--- src/rtl/pipe_hazard_ctrl.sv ---
// ID/EX issue-stall controller: per-register pending-write scoreboard plus multi-cycle MUL sequencer.
// Optional HAZ_STATS_EN adds saturating stall_cnt / mul_stall_cnt counters.
module pipe_hazard_ctrl #(
  parameter int unsigned MUL_LATENCY = 4,
  parameter int unsigned REG_NUM     = 32
) (
  input  logic               clk,
  input  logic               rst,
  input  logic               id_valid,
  input  logic [4:0]         id_rs,
  input  logic [4:0]         id_rt,
  input  logic               id_rena1,
  input  logic               id_rena2,
  input  logic [4:0]         id_rd,
  input  logic               id_wena,
  input  logic               id_is_mul,
  input  logic               flush,
  input  logic               wb_wena,
  input  logic [4:0]         wb_rd,
  output logic               issue,
  output logic               stall,
  output logic               bubble,
  output logic               mul_start,
  output logic               mul_busy,
  output logic               mul_done,
  output logic [REG_NUM-1:0] sb_busy
`ifdef HAZ_STATS_EN
  ,
  output logic [31:0]        stall_cnt,
  output logic [31:0]        mul_stall_cnt
`endif
);

  localparam int unsigned CntW = 4;

  typedef enum logic [0:0] {StIdle, StRun} mul_state_e;

  mul_state_e         state_q, state_d;
  logic [CntW-1:0]    cnt_q, cnt_d;
  logic [REG_NUM-1:0] sb_q, sb_d;
  logic [REG_NUM-1:0] wb_hit;
  logic [REG_NUM-1:0] eff;
  logic               reg_hazard;
  logic               mul_hazard;
  logic               hazard;

  // Write-first register file: a same-cycle writeback already resolves the pending write.
  always_comb begin
    wb_hit = '0;
    for (int n = 1; n < int'(REG_NUM); n++) begin
      wb_hit[n] = wb_wena && (wb_rd == 5'(n));
    end
    eff = sb_q & ~wb_hit;
  end

  always_comb begin
    mul_busy   = (state_q == StRun);
    mul_done   = mul_busy && (cnt_q == '0);
    reg_hazard = (id_rena1 && (id_rs != 5'd0) && eff[id_rs]) ||
                 (id_rena2 && (id_rt != 5'd0) && eff[id_rt]) ||
                 (id_wena  && (id_rd != 5'd0) && eff[id_rd]);
    mul_hazard = id_is_mul && mul_busy && !mul_done;
    hazard     = reg_hazard || mul_hazard;
    issue      = !rst && id_valid && !flush && !hazard;
    stall      = !rst && id_valid && !flush && hazard;
    bubble     = !issue;
    mul_start  = issue && id_is_mul;
  end

  always_comb begin
    sb_d = sb_q & ~wb_hit;
    if (issue && id_wena && (id_rd != 5'd0)) begin
      sb_d[id_rd] = 1'b1;
    end
    sb_d[0] = 1'b0;
  end

  always_comb begin
    state_d = state_q;
    cnt_d   = cnt_q;
    unique case (state_q)
      StIdle: begin
        if (mul_start) begin
          state_d = StRun;
          cnt_d   = CntW'(MUL_LATENCY - 1);
        end
      end
      StRun: begin
        if (mul_start) begin
          // Back-to-back Mul: reload on the done cycle and stay in RUN.
          cnt_d = CntW'(MUL_LATENCY - 1);
        end else if (cnt_q == '0) begin
          state_d = StIdle;
        end else begin
          cnt_d = cnt_q - 1'b1;
        end
      end
      default: begin
        state_d = StIdle;
        cnt_d   = '0;
      end
    endcase
  end

  always_ff @(posedge clk) begin
    if (rst) begin
      state_q <= StIdle;
      cnt_q   <= '0;
      sb_q    <= '0;
    end else begin
      state_q <= state_d;
      cnt_q   <= cnt_d;
      sb_q    <= sb_d;
    end
  end

  assign sb_busy = sb_q;

`ifdef HAZ_STATS_EN
  logic [31:0] stall_cnt_q, stall_cnt_d;
  logic [31:0] mul_stall_cnt_q, mul_stall_cnt_d;

  always_comb begin
    stall_cnt_d     = stall_cnt_q;
    mul_stall_cnt_d = mul_stall_cnt_q;
    if (stall && (stall_cnt_q != 32'hFFFF_FFFF)) begin
      stall_cnt_d = stall_cnt_q + 32'd1;
    end
    // Counted only when MUL occupancy is the sole reason for the stall.
    if (stall && mul_hazard && !reg_hazard && (mul_stall_cnt_q != 32'hFFFF_FFFF)) begin
      mul_stall_cnt_d = mul_stall_cnt_q + 32'd1;
    end
  end

  always_ff @(posedge clk) begin
    if (rst) begin
      stall_cnt_q     <= '0;
      mul_stall_cnt_q <= '0;
    end else begin
      stall_cnt_q     <= stall_cnt_d;
      mul_stall_cnt_q <= mul_stall_cnt_d;
    end
  end

  assign stall_cnt     = stall_cnt_q;
  assign mul_stall_cnt = mul_stall_cnt_q;
`endif

endmodule
--- config.mk ---
export PLATFORM = ihp-sg13g2
export DESIGN_NAME = pipe_hazard_ctrl
export DESIGN_NICKNAME = d
export VERILOG_FILES = /design/src/rtl/pipe_hazard_ctrl.sv
export SDC_FILE = /design/constraint.sdc
export NUM_CORES = 1
export LEC_CHECK = 0
export ABC_AREA = 1
export BUFFER_PORTS_ARGS = -buffer_cell sg13g2_buf_2
export CAP_MARGIN = 20
export CORE_MARGIN = 20
export CORE_UTILIZATION = 45
export DETAILED_ROUTE_END_ITERATION = 7
export PLACE_DENSITY = 0.73
export RECOVER_POWER = 50
export SLEW_MARGIN = 20
export SYNTH_ARGS = -nofsm -noshare
export SYNTH_HDL_FRONTEND = slang
export SYNTH_SLANG_ARGS = --single-unit
--- constraint.sdc ---
create_clock -name clk -period 1.87 [get_ports clk]
set_input_delay 0.374 -clock clk [delete_from_list [all_inputs] [get_ports clk]]
set_output_delay 0.374 -clock clk [all_outputs]
set_load 0.005 [all_outputs]
# ---- Word-level counts from Yosys, hierarchy flattened
# Cells that the tools add are included.
dict set report totals {
  regBits 37
  out_inout_bits 38
}
dict set report op_classes {
  reduce_logical 61
  order_cmp 4
  add_sub_neg 1
  n_eq_ne 33
  bitwise_logic 4
  muxes 17
}
# op count
set ops {}
lappend ops {{== test 5 bit, second input constant} 16}
lappend ops {{logical AND 1 bit} 48}
lappend ops {{== test 5 x 4 -> 1 bit, second input constant} 8}
lappend ops {{AND 32 bit} 1}
lappend ops {{two-way mux 32 bit} 1}
lappend ops {{NOT 32 bit} 1}
lappend ops {{bitwise OR 32 bit} 1}
lappend ops {{== test 5 x 3 -> 1 bit, second input constant} 4}
lappend ops {{< comparator 5 x 6 -> 1 bit, second input constant} 3}
lappend ops {{binary-select mux 1 bit (select 5 bit)} 3}
lappend ops {{nonzero test 5 bit} 3}
lappend ops {{two-way mux 4 bit} 3}
lappend ops {{== test 5 x 2 -> 1 bit, second input constant} 2}
lappend ops {{case mux 4 bit (2 select lines)} 1}
lappend ops {{two-way mux 1 bit} 7}
lappend ops {{demux 1 bit (select 5 bit)} 1}
lappend ops {{== test 5 x 1 -> 1 bit, second input constant} 1}
lappend ops {{>= comparator 5 x 1 -> 1 bit, second input constant} 1}
lappend ops {{zero test 1 bit} 5}
lappend ops {{zero test 4 bit} 1}
lappend ops {{subtractor 4 x 1 -> 4 bit, second input constant} 1}
lappend ops {{logical OR 1 bit} 3}
lappend ops {{inequality test 3 bit, second input constant} 1}
lappend ops {{inequality test 2 bit, second input constant} 1}
lappend ops {{3 further kinds} 3}

# ---- Logic depth before layout (Yosys ltp)
# Gate-level depths: netlist of the first run.
dict set report logic_depth {
  word_depth 15
  ltp_mapped 18
  mapped_depth_nobuf 17
}

# ---- Least setup slack after synthesis of the first run
# Ideal clock, no wire load.
dict set report synth_path {
  kind {input -> output}
  start {input wb_wena}
  end {output mul_start}
  cell_stages 16
  path_slack_ns -0.045
  arrival_ns 1.541
  required_ns 1.496
  path_cell_list {inv_4 > nor2_2 > buf_8 > nand3_1 > nand2_2 > inv_1 > a22oi_1 > nand3_1 > nor2_2 > nand2_2 > a21oi_2 > nand2_2 > nor3_2 > buf_8 > nand2_2 > inv_2}
}
dict set report synth_between {
  elab_chain_len 12
  word_cells_on_any_way 48
  classes_between {6 x mux; 2 x bitwise; 40 x reduce/logical}
}
# element line_no
set synth_rtl {}
lappend synth_rtl {{from (decl)} 18} ;# input logic wb_wena,
lappend synth_rtl {{logical AND 1 bit} 51} ;# wb_hit[n] = wb_wena && (wb_rd == 5'(n));
lappend synth_rtl {{NOT 32 bit (*)} 53} ;# eff = sb_q & ~wb_hit;
lappend synth_rtl {{AND 32 bit (*)} 53}
lappend synth_rtl {{binary-select mux 1 bit (select 5 bit) (on tied branches)} {59, 60}}
lappend synth_rtl {{two-way mux 1 bit (on tied branches)} {59, 60}}
lappend synth_rtl {{logical AND 1 bit (on tied branches)} {59, 60}}
lappend synth_rtl {{logical OR 1 bit} 59} ;# reg_hazard = (id_rena1 && (id_rs != 5'd0) && eff[id_rs]) ||
lappend synth_rtl {{logical OR 1 bit (*)} 60} ;# (id_rena2 && (id_rt != 5'd0) && eff[id_rt]) ||
lappend synth_rtl {{logical OR 1 bit (*)} 63} ;# hazard = reg_hazard || mul_hazard;
lappend synth_rtl {{zero test 1 bit (*)} 64} ;# issue = !rst && id_valid && !flush && !hazard;
lappend synth_rtl {{logical AND 1 bit (*)} 64}
lappend synth_rtl {{logical AND 1 bit (*)} 67} ;# mul_start = issue && id_is_mul;
lappend synth_rtl {{to (decl)} 23} ;# output logic mul_start,
# Mark *: on every way between the ends. The rest lies on a longest branch, timed or not. The select of a mux whose other input is x is not followed.

# ---- Worst setup path in the final report of the first run
dict set report layout_path {
  start {input wb_wena}
  end {output bubble}
}
dict set report layout_between {
  elab_chain_len 12
  word_cells_on_any_way 48
  classes_between {6 x mux; 2 x bitwise; 40 x reduce/logical}
}
# element line_no
set layout_rtl {}
lappend layout_rtl {{logical AND 1 bit} 51}
lappend layout_rtl {{NOT 32 bit (*)} 53}
lappend layout_rtl {{AND 32 bit (*)} 53}
lappend layout_rtl {{binary-select mux 1 bit (select 5 bit) (on tied branches)} {59, 60}}
lappend layout_rtl {{two-way mux 1 bit (on tied branches)} {59, 60}}
lappend layout_rtl {{logical AND 1 bit (on tied branches)} {59, 60}}
lappend layout_rtl {{logical OR 1 bit} 59}
lappend layout_rtl {{logical OR 1 bit (*)} 60}
lappend layout_rtl {{logical OR 1 bit (*)} 63}
lappend layout_rtl {{zero test 1 bit (*)} 64}
lappend layout_rtl {{logical AND 1 bit (*)} 64}
lappend layout_rtl {{zero test 1 bit (*)} 66} ;# bubble = !issue;
lappend layout_rtl {{to (decl)} 22} ;# output logic bubble,
# Marked as above.

==> run summary, run 1 <==
Reg2Reg Setup Slack: 100 ps
Die Footprint: 23300 um2
Least-Margin Pin Slew: 255 ps
Reg2Reg Capture Point: sb_busy[9]
Largest net degree at the start of global routing: 9
Vias in the first global route: 4152
Critical setup path kind: primary input to output pin
Layout Area Growth over Synthesis: 45.3%
CP delay by family, top: buffers and inverters
Top Ports: 67
Yosys top cell by area: dfrbpq_1
Mapped Cells: 500
Max incr delay on CP: 160 ps
Final WS setup: -298 ps
# rows: 29
CP Max Fanout: 3
# DRC: 0
Cts bufs inserted: 9
Placed Cells: 721
Number of synthesized register bits: 36
Slew Viols, Final: 0
Most frequent cells in the layout: buf_1, nand2_1, nand3_1
Tap Count: 0
Metal3 GRT Util: 15.2%
Die Ht: 153 um
Routed wire length: 17100 um
Post-synth top area share: 30.9%
H-tree depth: 3
Setup crit end: bubble
Setup crit start: wb_wena
Crit share post-route: 116%
Routed via count: 4258
Antenna violations before repair: 0
Relative slew margins: 89.8%
Fmax: 461 MHz
Failing checks: setup timing
Share of cells above drive strength 1: 21.9%
Total grt overflow: 0
Worst R2R Start: sb_busy[20]
VDD IR max: 3.76 mV
Cell Pwr Density: 205 nW/um2
Mean Syn Cell Area: 11.4 um2
P_leak: 0.288 uW
Metal4 GRT Util: 0.391%
Status: finished, violations left
Top post-synthesis cells by area: dfrbpq_1, nand2_1, nand3_1
Clock slew at reported path FFs: 40 ps
Diodes inserted: 0
# setup viols final: 35
Pins over their fanout limit: 0
# nets final: 797
Max Cap Viol: 0
Antenna viol nets, final: 0
Crit path required time: 1500 ps
Core footprint: 12300 um2
Die X: 153 um
Non-filler instance count after layout: 770
Clock latency on the worst-skew pair: 240 ps
Critical-path top delay cell: o21ai_1
GRT Overall Usage: 9.92%
DP HPWL: 13700 um
Layout filler cell count: 704
CP endpoint kind: output pin
CTS tree: done
CP Cell Sequence: buf_4 > nand2_2 > buf_2 > o21ai_1 > buf_2 > buf_1 > nor2_2 > a21oi_2 > nand2_2 > a21oi_2 > nand3_1 > nand3_1 > nand2_2 > nor3_2 > buf_2 > inv_4 > buf_8
Startpoint Class: primary input
Final Skew: 5.40 ps
DR WL/cell: 22.3 um
DR iter-0 viols: 321
Final-report hold violation count: 0
Most common cell after layout, fill and taps aside: buf_1
Class of the worst hold path: flip-flop to flip-flop
Synthesized cell area: 5700 um2
Metal2 Use GR: 25.4%
WP depth: 17
Vias per cell: 5.53
Worst Path Buf+Inv: 7
Clock Tree Buf Depth: 2
Min Clock Period, post-route: 2170 ps
WP data arrival: 1790 ps
Starting Density: 46.3%
FF-to-FF path depth: 17
Routability Congestion: 0.534
Yosys warnings: 1
Sink Count: 36
Pre-Repair DR Iteration Count: 4
GR peak layer: Metal2
RSZ-0062 raised after global routing: yes
Post-Route Setup TNS: -4790 ps
Register area share after synthesis: 30.9%
Count of different cell masters after synthesis: 27
Hold buffers post-CTS: 0
First-pass GRT wire length: 26400 um
Number of port buffers: 65
Root buffer cell: buf_4
worst min-delay path by stage:
stage              from       end  slack (ps)  cells after the start
2_1_floorplan  cnt_q[3]  cnt_q[3]         270                      2
3_3_place_gp   cnt_q[3]  cnt_q[3]         290                      2
3_5_place_dp   cnt_q[3]  cnt_q[3]         290                      2
4_1_cts        cnt_q[3]  cnt_q[3]         300                      2
5_1_grt             rst  mul_busy         310                      2
6_report       cnt_q[3]  cnt_q[3]         300                      2
through the flow:
step / setup slack [ps] / instance area [um2] / power [uW] / util (%) / hold slack (ps)
floorplan: -32.5 / 5970 / 1190 / - / 273
global placement: -309 / 7390 / 1270 / 60.0 / 286
detailed placement: -382 / 7390 / 1280 / 60.0 / 292
CTS: -243 / 8110 / 1690 / 65.9 / 305
global route: -372 / 8280 / 1760 / 67.3 / 310
finish: -298 / 8280 / 1700 / 67.3 / 301
synthesized netlist by cell type, drive strengths merged:
cell    number
tielo        1
nand3       80
a21o         1
tiehi        1
nand3b       1
nor3        18
xnor2        2
o21ai       11
and2         1
nand2      124
nor2        82
a22oi        1
inv         48
buf         19
dfrbpq      36
nor2b       20
a21oi       54
tightest hold or removal path: cells and delay by family (launching register included):
family           cells  cell delay (ps)
flip-flops           1              190
AND/OR/NAND/NOR      2               80
routing by layer:
layer	vias to the layer above	routed length (um)
Metal5	-	24
Metal4	6	1420
Metal3	222	7310
Metal2	1885	8380
Metal1	2145	-
logic make-up (layout without fill, tap and decap cells):
logic type      after synthesis  in the layout  share of synthesized area [%]
buf+inv                      67            302                           10.6
xor+xnor                      2              2                          0.509
simple gates                326            326                           46.6
flops                        36             36                           30.9
compound gates               67             67                           11.0
other cells                   2             37                          0.255
power by group:
part,switching (uW),total [uW],internal [uW]
combinational,156,275,119
sequential,1.52,1040,1040
clock,200,383,183
total,357,1700,1340
sequential cells by signal, indices dropped and copies added, names as in the netlist:
register and flops:
sb_busy 31, cnt_q 4, mul_busy 1
cell type report:
type                    instances  area [um2]  share of cell area (%)
clock buffers                   9         131                    1.58
clock inverters                 4        21.8                   0.263
inverters                      48         307                    3.70
multi-input cells             395        3500                    42.2
flip-flops and latches         36        1760                    21.3
tie cells                      37         269                    3.24
repair buffers                241        2290                    27.7
repair_timing:
| action | in CTS | in global routing |
|---|---|---|
| pin swaps | 21 | 27 |
| setup buffers | 60 | 15 |
| gates resized for setup | 60 | 30 |
| endpoints found under the hold margin | 0 | 0 |
| setup endpoints to repair | 33 | 35 |
(Power assumes the default switching activity.)
==> inputs of run 2 (changes only) <==
==> constraint.sdc (replaced) <==
create_clock -name clk -period 1.87 [get_ports clk]
set_input_delay 0.0935 -clock clk [delete_from_list [all_inputs] [get_ports clk]]
set_output_delay 0.0935 -clock clk [all_outputs]
set_load 0.005 [all_outputs]
==> run 2 against run 1 <==
Compared with the run above: the run now ends clean; sequential share of layout area increased by 4.4 points; sequential cell count unchanged; fmax increased by 22%; combinational power decreased by 23%; setup slack improved by 390 ps; cell count decreased by 17%; non-clock buffer count decreased by 132; clock-buffer cell count unchanged; via count decreased by 16%.
==> run summary, run 2 (synthesis gave the netlist of run 1 again) <==
Status: complete, no violations
Starting Density: 46.3% (unchanged)
Routed via count: 3586 (-16%)
Tap Count: 0 (unchanged)
Pre-Repair DR Iteration Count: 4 (unchanged)
WP data arrival: 1680 ps (-110 ps)
DR iter-0 viols: 238 (-26%)
Share of cells above drive strength 1: 17.2% (-4.7 points)
Post-Layout Inst Area: 6870 um2 (-17%)
Relative slew margins: 84.4% (-5.4 points)
Vias in the first global route: 3504 (-16%)
Clock latency on the worst-skew pair: 230 ps (about the same)
DR WL/cell: 23.7 um (+6.6%)
CTS tree: done
CP Max Fanout: 8 (+5)
Slew Viols, Final: 0 (unchanged)
P_leak: 0.351 uW (+22%)
Least-Margin Pin Slew: 391 ps (+136 ps)
Design Power: 1630 uW (-4.0%)
Crit path required time: 1780 ps (+280 ps)
Routed wire length: 15100 um (-12%)
Hold buffers post-CTS: 0 (unchanged)
H-tree depth: 3 (unchanged)
Layout Area Growth over Synthesis: 20.6%
Non-filler instance count after layout: 638 (-17%)
Root buffer cell: buf_4
Die Footprint: 23300 um2 (unchanged)
Cts bufs inserted: 9 (unchanged)
Max Cap Viol: 0 (unchanged)
# rows: 29 (unchanged)
CP endpoint kind: output pin
Die Ht: 153 um (unchanged)
Dpl cell area: 6540 um2 (-11%)
# DRC: 0 (unchanged)
Top Ports: 67 (unchanged)
GRT Overall Usage: 8.64% (-1.3 points)
Antenna viol nets, final: 0 (unchanged)
Startpoint Class: primary input
Largest register FFs: 31 (unchanged)
First-pass GRT wire length: 22900 um (-13%)
Antenna violations before repair: 0 (unchanged)
Diodes inserted: 0 (unchanged)
Vias per cell: 5.62 (+1.6%)
VDD IR max: 2.67 mV (-29%)
Total grt overflow: 0 (unchanged)
Class of the worst hold path: primary input to flip-flop
Cell Pwr Density: 238 nW/um2 (+16%)
Most common cell after layout, fill and taps aside: nand2_1
Placed Cells: 616 (-15%)
DP HPWL: 12800 um (-7.0%)
Critical setup path kind: primary input to output pin
Pins over their fanout limit: 0 (unchanged)
Min Clock Period, post-route: 1780 ps (-391 ps)
# nets final: 665 (-17%)
Crit share post-route: 95.0% (-21 points)
Number of port buffers: 65 (unchanged)
# setup viols final: 0 (-100%)
Layout filler cell count: 779 (+11%)
Most frequent cells in the layout: nand2_1, nand3_1, nor2_1
Largest net degree at the start of global routing: 9 (unchanged)
Clock Tree Buf Depth: 2 (unchanged)
Sink Count: 36 (unchanged)
Core footprint: 12300 um2 (unchanged)
Routability Congestion: 0.549 (+2.7%)
Final-report hold violation count: 0 (unchanged)
Post-Route Setup TNS: 0 ps (+4790 ps)
Fmax: 563 MHz (+22%)
Clock slew at reported path FFs: 40 ps (about the same)
Die X: 153 um (unchanged)
Final Skew: 6.86 ps (+1.45 ps)
## run 2: cell types whose count changed in the layout (fill, tap and decap cells not counted), moves of 5 or more
cell and delta:
buf_1 -97, inv_1 +6, nand2_2 -9, buf_2 -22, buf_16 -5, buf_8 -6
nand2_1 +9
## run 2: critical path, stage by stage
cell,delay [ps]
buf_2,70
inv_4,30
nor2_2,90
buf_8,100
buf_8,80
buf_1,80
a21oi_1,120
a22oi_1,110
nand3_1,120
nor2_2,80
nand2_2,60
a21oi_2,70
nand2_2,70
nor3_2,140
buf_8,110
buf_8,70
nand2_2,60
inv_2,40
buf_2,70
## run 2: through the flow
| stage | hold WS [ps] | util [%] | setup slack [ps] |
|---|---|---|---|
| after global routing | 93.4 | 55.8 | -39.9 |
| after floorplan | 222 | - | 384 |
| after detailed placement | 308 | 53.1 | -88.1 |
| after CTS | 67.1 | 54.6 | 17.7 |
| after global placement | 286 | 53.1 | -46.2 |
| final | 104 | 55.8 | 93.0 |
## run 2: where the power goes
part / total (uW) / internal, uW / switching [uW]
Sequential: 1040 / 1040 / 1.43
Combinational: 213 / 74.2 / 138
Clock: 377 / 183 / 194
## run 2: final timing paths
check              start          to  slack, ps  depth (start not counted)
max              wb_wena   mul_start         90                         19
min            id_is_mul    cnt_q[2]        100                          4
max reg2reg  sb_busy[20]  sb_busy[1]        200                         15
min reg2reg     cnt_q[3]    cnt_q[3]        320                          2
## run 2: area by class of cell
| type | instances | area [um2] | share of cell area, % |
|---|---|---|---|
| clock buffer | 9 | 131 | 1.90 |
| clock inverter | 4 | 21.8 | 0.317 |
| inverter | 48 | 278 | 4.04 |
| multi-input combinational | 395 | 3420 | 49.7 |
| sequential | 36 | 1760 | 25.7 |
| tie | 37 | 269 | 3.91 |
| timing repair buffer | 109 | 992 | 14.4 |
## run 2: per-layer routing
layer   routed length [um]  global-route usage, %
Metal4                 688                  0.254
Metal3                6870                   14.3
Metal5                  22                      0
Metal2                7560                   20.8
## run 2: what timing repair did
| item | CTS | global route |
|---|---|---|
| endpoints found under the setup margin | 1 | 3 |
| gates resized for setup | 4 | 30 |
| setup buffers | 1 | 8 |
| endpoints found under the hold margin | 0 | 0 |
| pin swaps | 1 | 12 |
==> inputs of run 3 (changes only) <==
Settings changed: CORE_MARGIN 20 to 17, CORE_UTILIZATION 45 to 52, PLACE_DENSITY 0.73 to 0.82.
==> run 3 against run 2 <==
Compared with the run above: via count increased by 8.7%; sequential power is essentially flat; fmax is 1.8% lower; hold slack worse by 33 ps; clock skew grew 9.9 ps; cell count increased by 0.31%; final area grew 1.4%; largest power group unchanged; highest routed layer unchanged.
==> run summary, run 3 (synthesis gave the netlist of run 1 again) <==
Sink Count: 36 (unchanged)
Clock latency on the worst-skew pair: 240 ps (about the same)
VDD IR max: 4.46 mV (+67%)
Top Ports: 67 (unchanged)
Crit share post-route: 96.8% (+1.7 points)
Largest net degree at the start of global routing: 9 (unchanged)
Antenna violations before repair: 0 (unchanged)
Antenna viol nets, final: 0 (unchanged)
Relative slew margins: 87.7% (+3.3 points)
Sw frac: 21.1% (+0.66 points)
Fmax: 553 MHz (-1.8%)
Status: complete, no violations
Vias per cell: 6.09 (+8.4%)
First-pass GRT wire length: 23300 um (+1.7%)
Vias in the first global route: 3638 (+3.8%)
Share of cells above drive strength 1: 19.8% (+2.6 points)
Largest register FFs: 31 (unchanged)
Class of the worst hold path: primary input to flip-flop
Cts bufs inserted: 9 (unchanged)
Hold buffers post-CTS: 0 (unchanged)
CP endpoint kind: output pin
CTS tree: done
Max Cap Viol: 0 (unchanged)
Die X: 139 um (-9.1%)
Worst R2R Start: sb_busy[2]
Slew Viols, Final: 0 (unchanged)
Setup crit start: wb_rd[3]
Clock slew at reported path FFs: 40 ps (about the same)
Util after Layout: 65.6% (+9.7 points)
# DRC: 0 (unchanged)
Startpoint Class: primary input
Dpl cell area: 6510 um2 (-0.39%)
Hold Crit Start: id_is_mul
H-tree depth: 3 (unchanged)
Hold depth: 3 (-1)
# setup viols final: 0 (unchanged)
Critical-path top delay cell: nor3_1
Least-Margin Pin Slew: 309 ps (-82.4 ps)
DR iter-0 viols: 437 (+84%)
# nets final: 667 (+0.30%)
DP HPWL: 12500 um (-2.0%)
Core footprint: 10600 um2 (-14%)
Combinational share of power: 13.5% (+0.5 points)
# rows: 27 (-6.9%)
Die Footprint: 19200 um2 (-17%)
Routability Congestion: 0.539 (-1.7%)
Max incr delay on CP: 160 ps (+20 ps)
WP depth: 19 (unchanged)
Critical setup path kind: primary input to output pin
DR WL/cell: 24.3 um (+2.4%)
Cell Pwr Density: 237 nW/um2 (-0.30%)
Clock power frac: 23.3% (+0.2 points)
Diodes inserted: 0 (unchanged)
CP Cell Sequence: buf_2 > inv_2 > nand2_2 > nor2_2 > nand2_2 > nand2_2 > nor2b_1 > nor3_1 > nand2_1 > nor2_2 > nand2_2 > a21oi_2 > nand2_2 > nor3_2 > buf_8 > buf_8 > nand2_2 > inv_2 > buf_2
Placed Cells: 613 (-0.49%)
Crit path required time: 1780 ps (about the same)
Area occupied by multi-input gates: 3490 um2 (+2.1%)
Tap Count: 0 (unchanged)
NetSw: 348 uW (+4.3%)
Routed wire length: 15600 um (+2.7%)
Most frequent cells in the layout: nand2_1, nand3_1, nor2_1
Total grt overflow: 0 (unchanged)
Die Ht: 139 um (-9.1%)
Layout filler cell count: 601 (-23%)
WP data arrival: 1720 ps (+40 ps)
WL Metal2: 7470 um (-1.2%)
Non-filler instance count after layout: 640 (+0.31%)
P_leak: 0.253 uW (-28%)
CP Max Fanout: 6 (-2)
Layout Area Growth over Synthesis: 22.3%
Final-report hold violation count: 0 (unchanged)
Final Skew: 16.8 ps (+9.90 ps)
Most common cell on crit path: nand2_2
Worst Path Buf+Inv: 6 (-3)
Internal Power: 1300 uW (+0.25%)
Flop pwr share: 63.2% (-0.7 points)
CP delay by family, top: simple AND/OR/NAND/NOR gates
GRT Overall Usage: 10.8% (+2.1 points)
Metal3 wire length: 6840 um (-0.42%)
Root buffer cell: buf_4
Register Area: 1760 um2 (unchanged)
WL Metal4: 1240 um (+80%)
Post-Layout Inst Area: 6970 um2 (+1.4%)
Clock Tree Buf Depth: 2 (unchanged)
Starting Density: 53.6% (+7.3 points)
Number of port buffers: 65 (unchanged)
Min Clock Period, post-route: 1810 ps (+32.4 ps)
FF-to-FF path depth: 16 (+1)
Pre-Repair DR Iteration Count: 4 (unchanged)
Most common cell after layout, fill and taps aside: nand2_1
Pins over their fanout limit: 0 (unchanged)
Routed via count: 3898 (+8.7%)
[run 3: changes by cell type in the layout (fill, tap and decap cells not counted), sizes merged]
cell	before	now
buf	118	120
[run 3: per-layer routing]
layer / part of all wire, % / track usage (%) / vias to the layer above
Metal5: 0.077 / 0 / -
Metal4: 7.9 / 0.315 / 4
Metal3: 44 / 17.4 / 247
Metal2: 48 / 26.6 / 1767
Metal1: - / - / 1880
[run 3: through the flow]
step	hold WS, ps	setup TNS, ps	power (uW)	worst slack (ps)
floorplan	222	0	1190	384
detailed placement	297	-1080	1250	-84.5
CTS	62.9	0	1640	4.97
finish	71.2	0	1650	60.6
global route	43.3	-30.1	1710	-30.1
global placement	287	-18.3	1240	-12.5
[run 3: final cells by class]
cell class                 count  area share, %
multi-input combinational    395           50.1
sequential                    36           25.3
timing repair buffer         111           14.5
inverter                      48           4.04
tie                           37           3.85
clock buffer                   9           1.87
clock inverter                 4          0.312
[run 3: path summary, 6_finish.rpt]
path | endpoint | slack (ps)
worst max register to register | sb_busy[24] | 210
worst min-delay path | cnt_q[0] | 70
worst min register to register | cnt_q[3] | 310
worst max-delay path | mul_start | 60
[run 3: power by group through the flow]
stage	combinational, uW	sequential [uW]	clock (uW)
after floorplan	133	1060	0
after global placement	187	1060	0
after detailed placement	191	1060	0
after CTS	197	1040	395
after global routing	241	1040	429
final	222	1040	385
[run 3: worst min-delay path, delay by kind of cell]
kind	cells	cell delay [ps]
AND/OR/NAND/NOR	1	50
buffers and inverters	1	60
AO/OA/AOI/OAI	1	60
[run 3: what timing repair did]
item                       4_1_cts  5_1_grt
setup endpoints to repair        1        3
setup buffers                    4       10
gates resized for setup          2       51
cloned                           0        0
pin swaps                        3       16
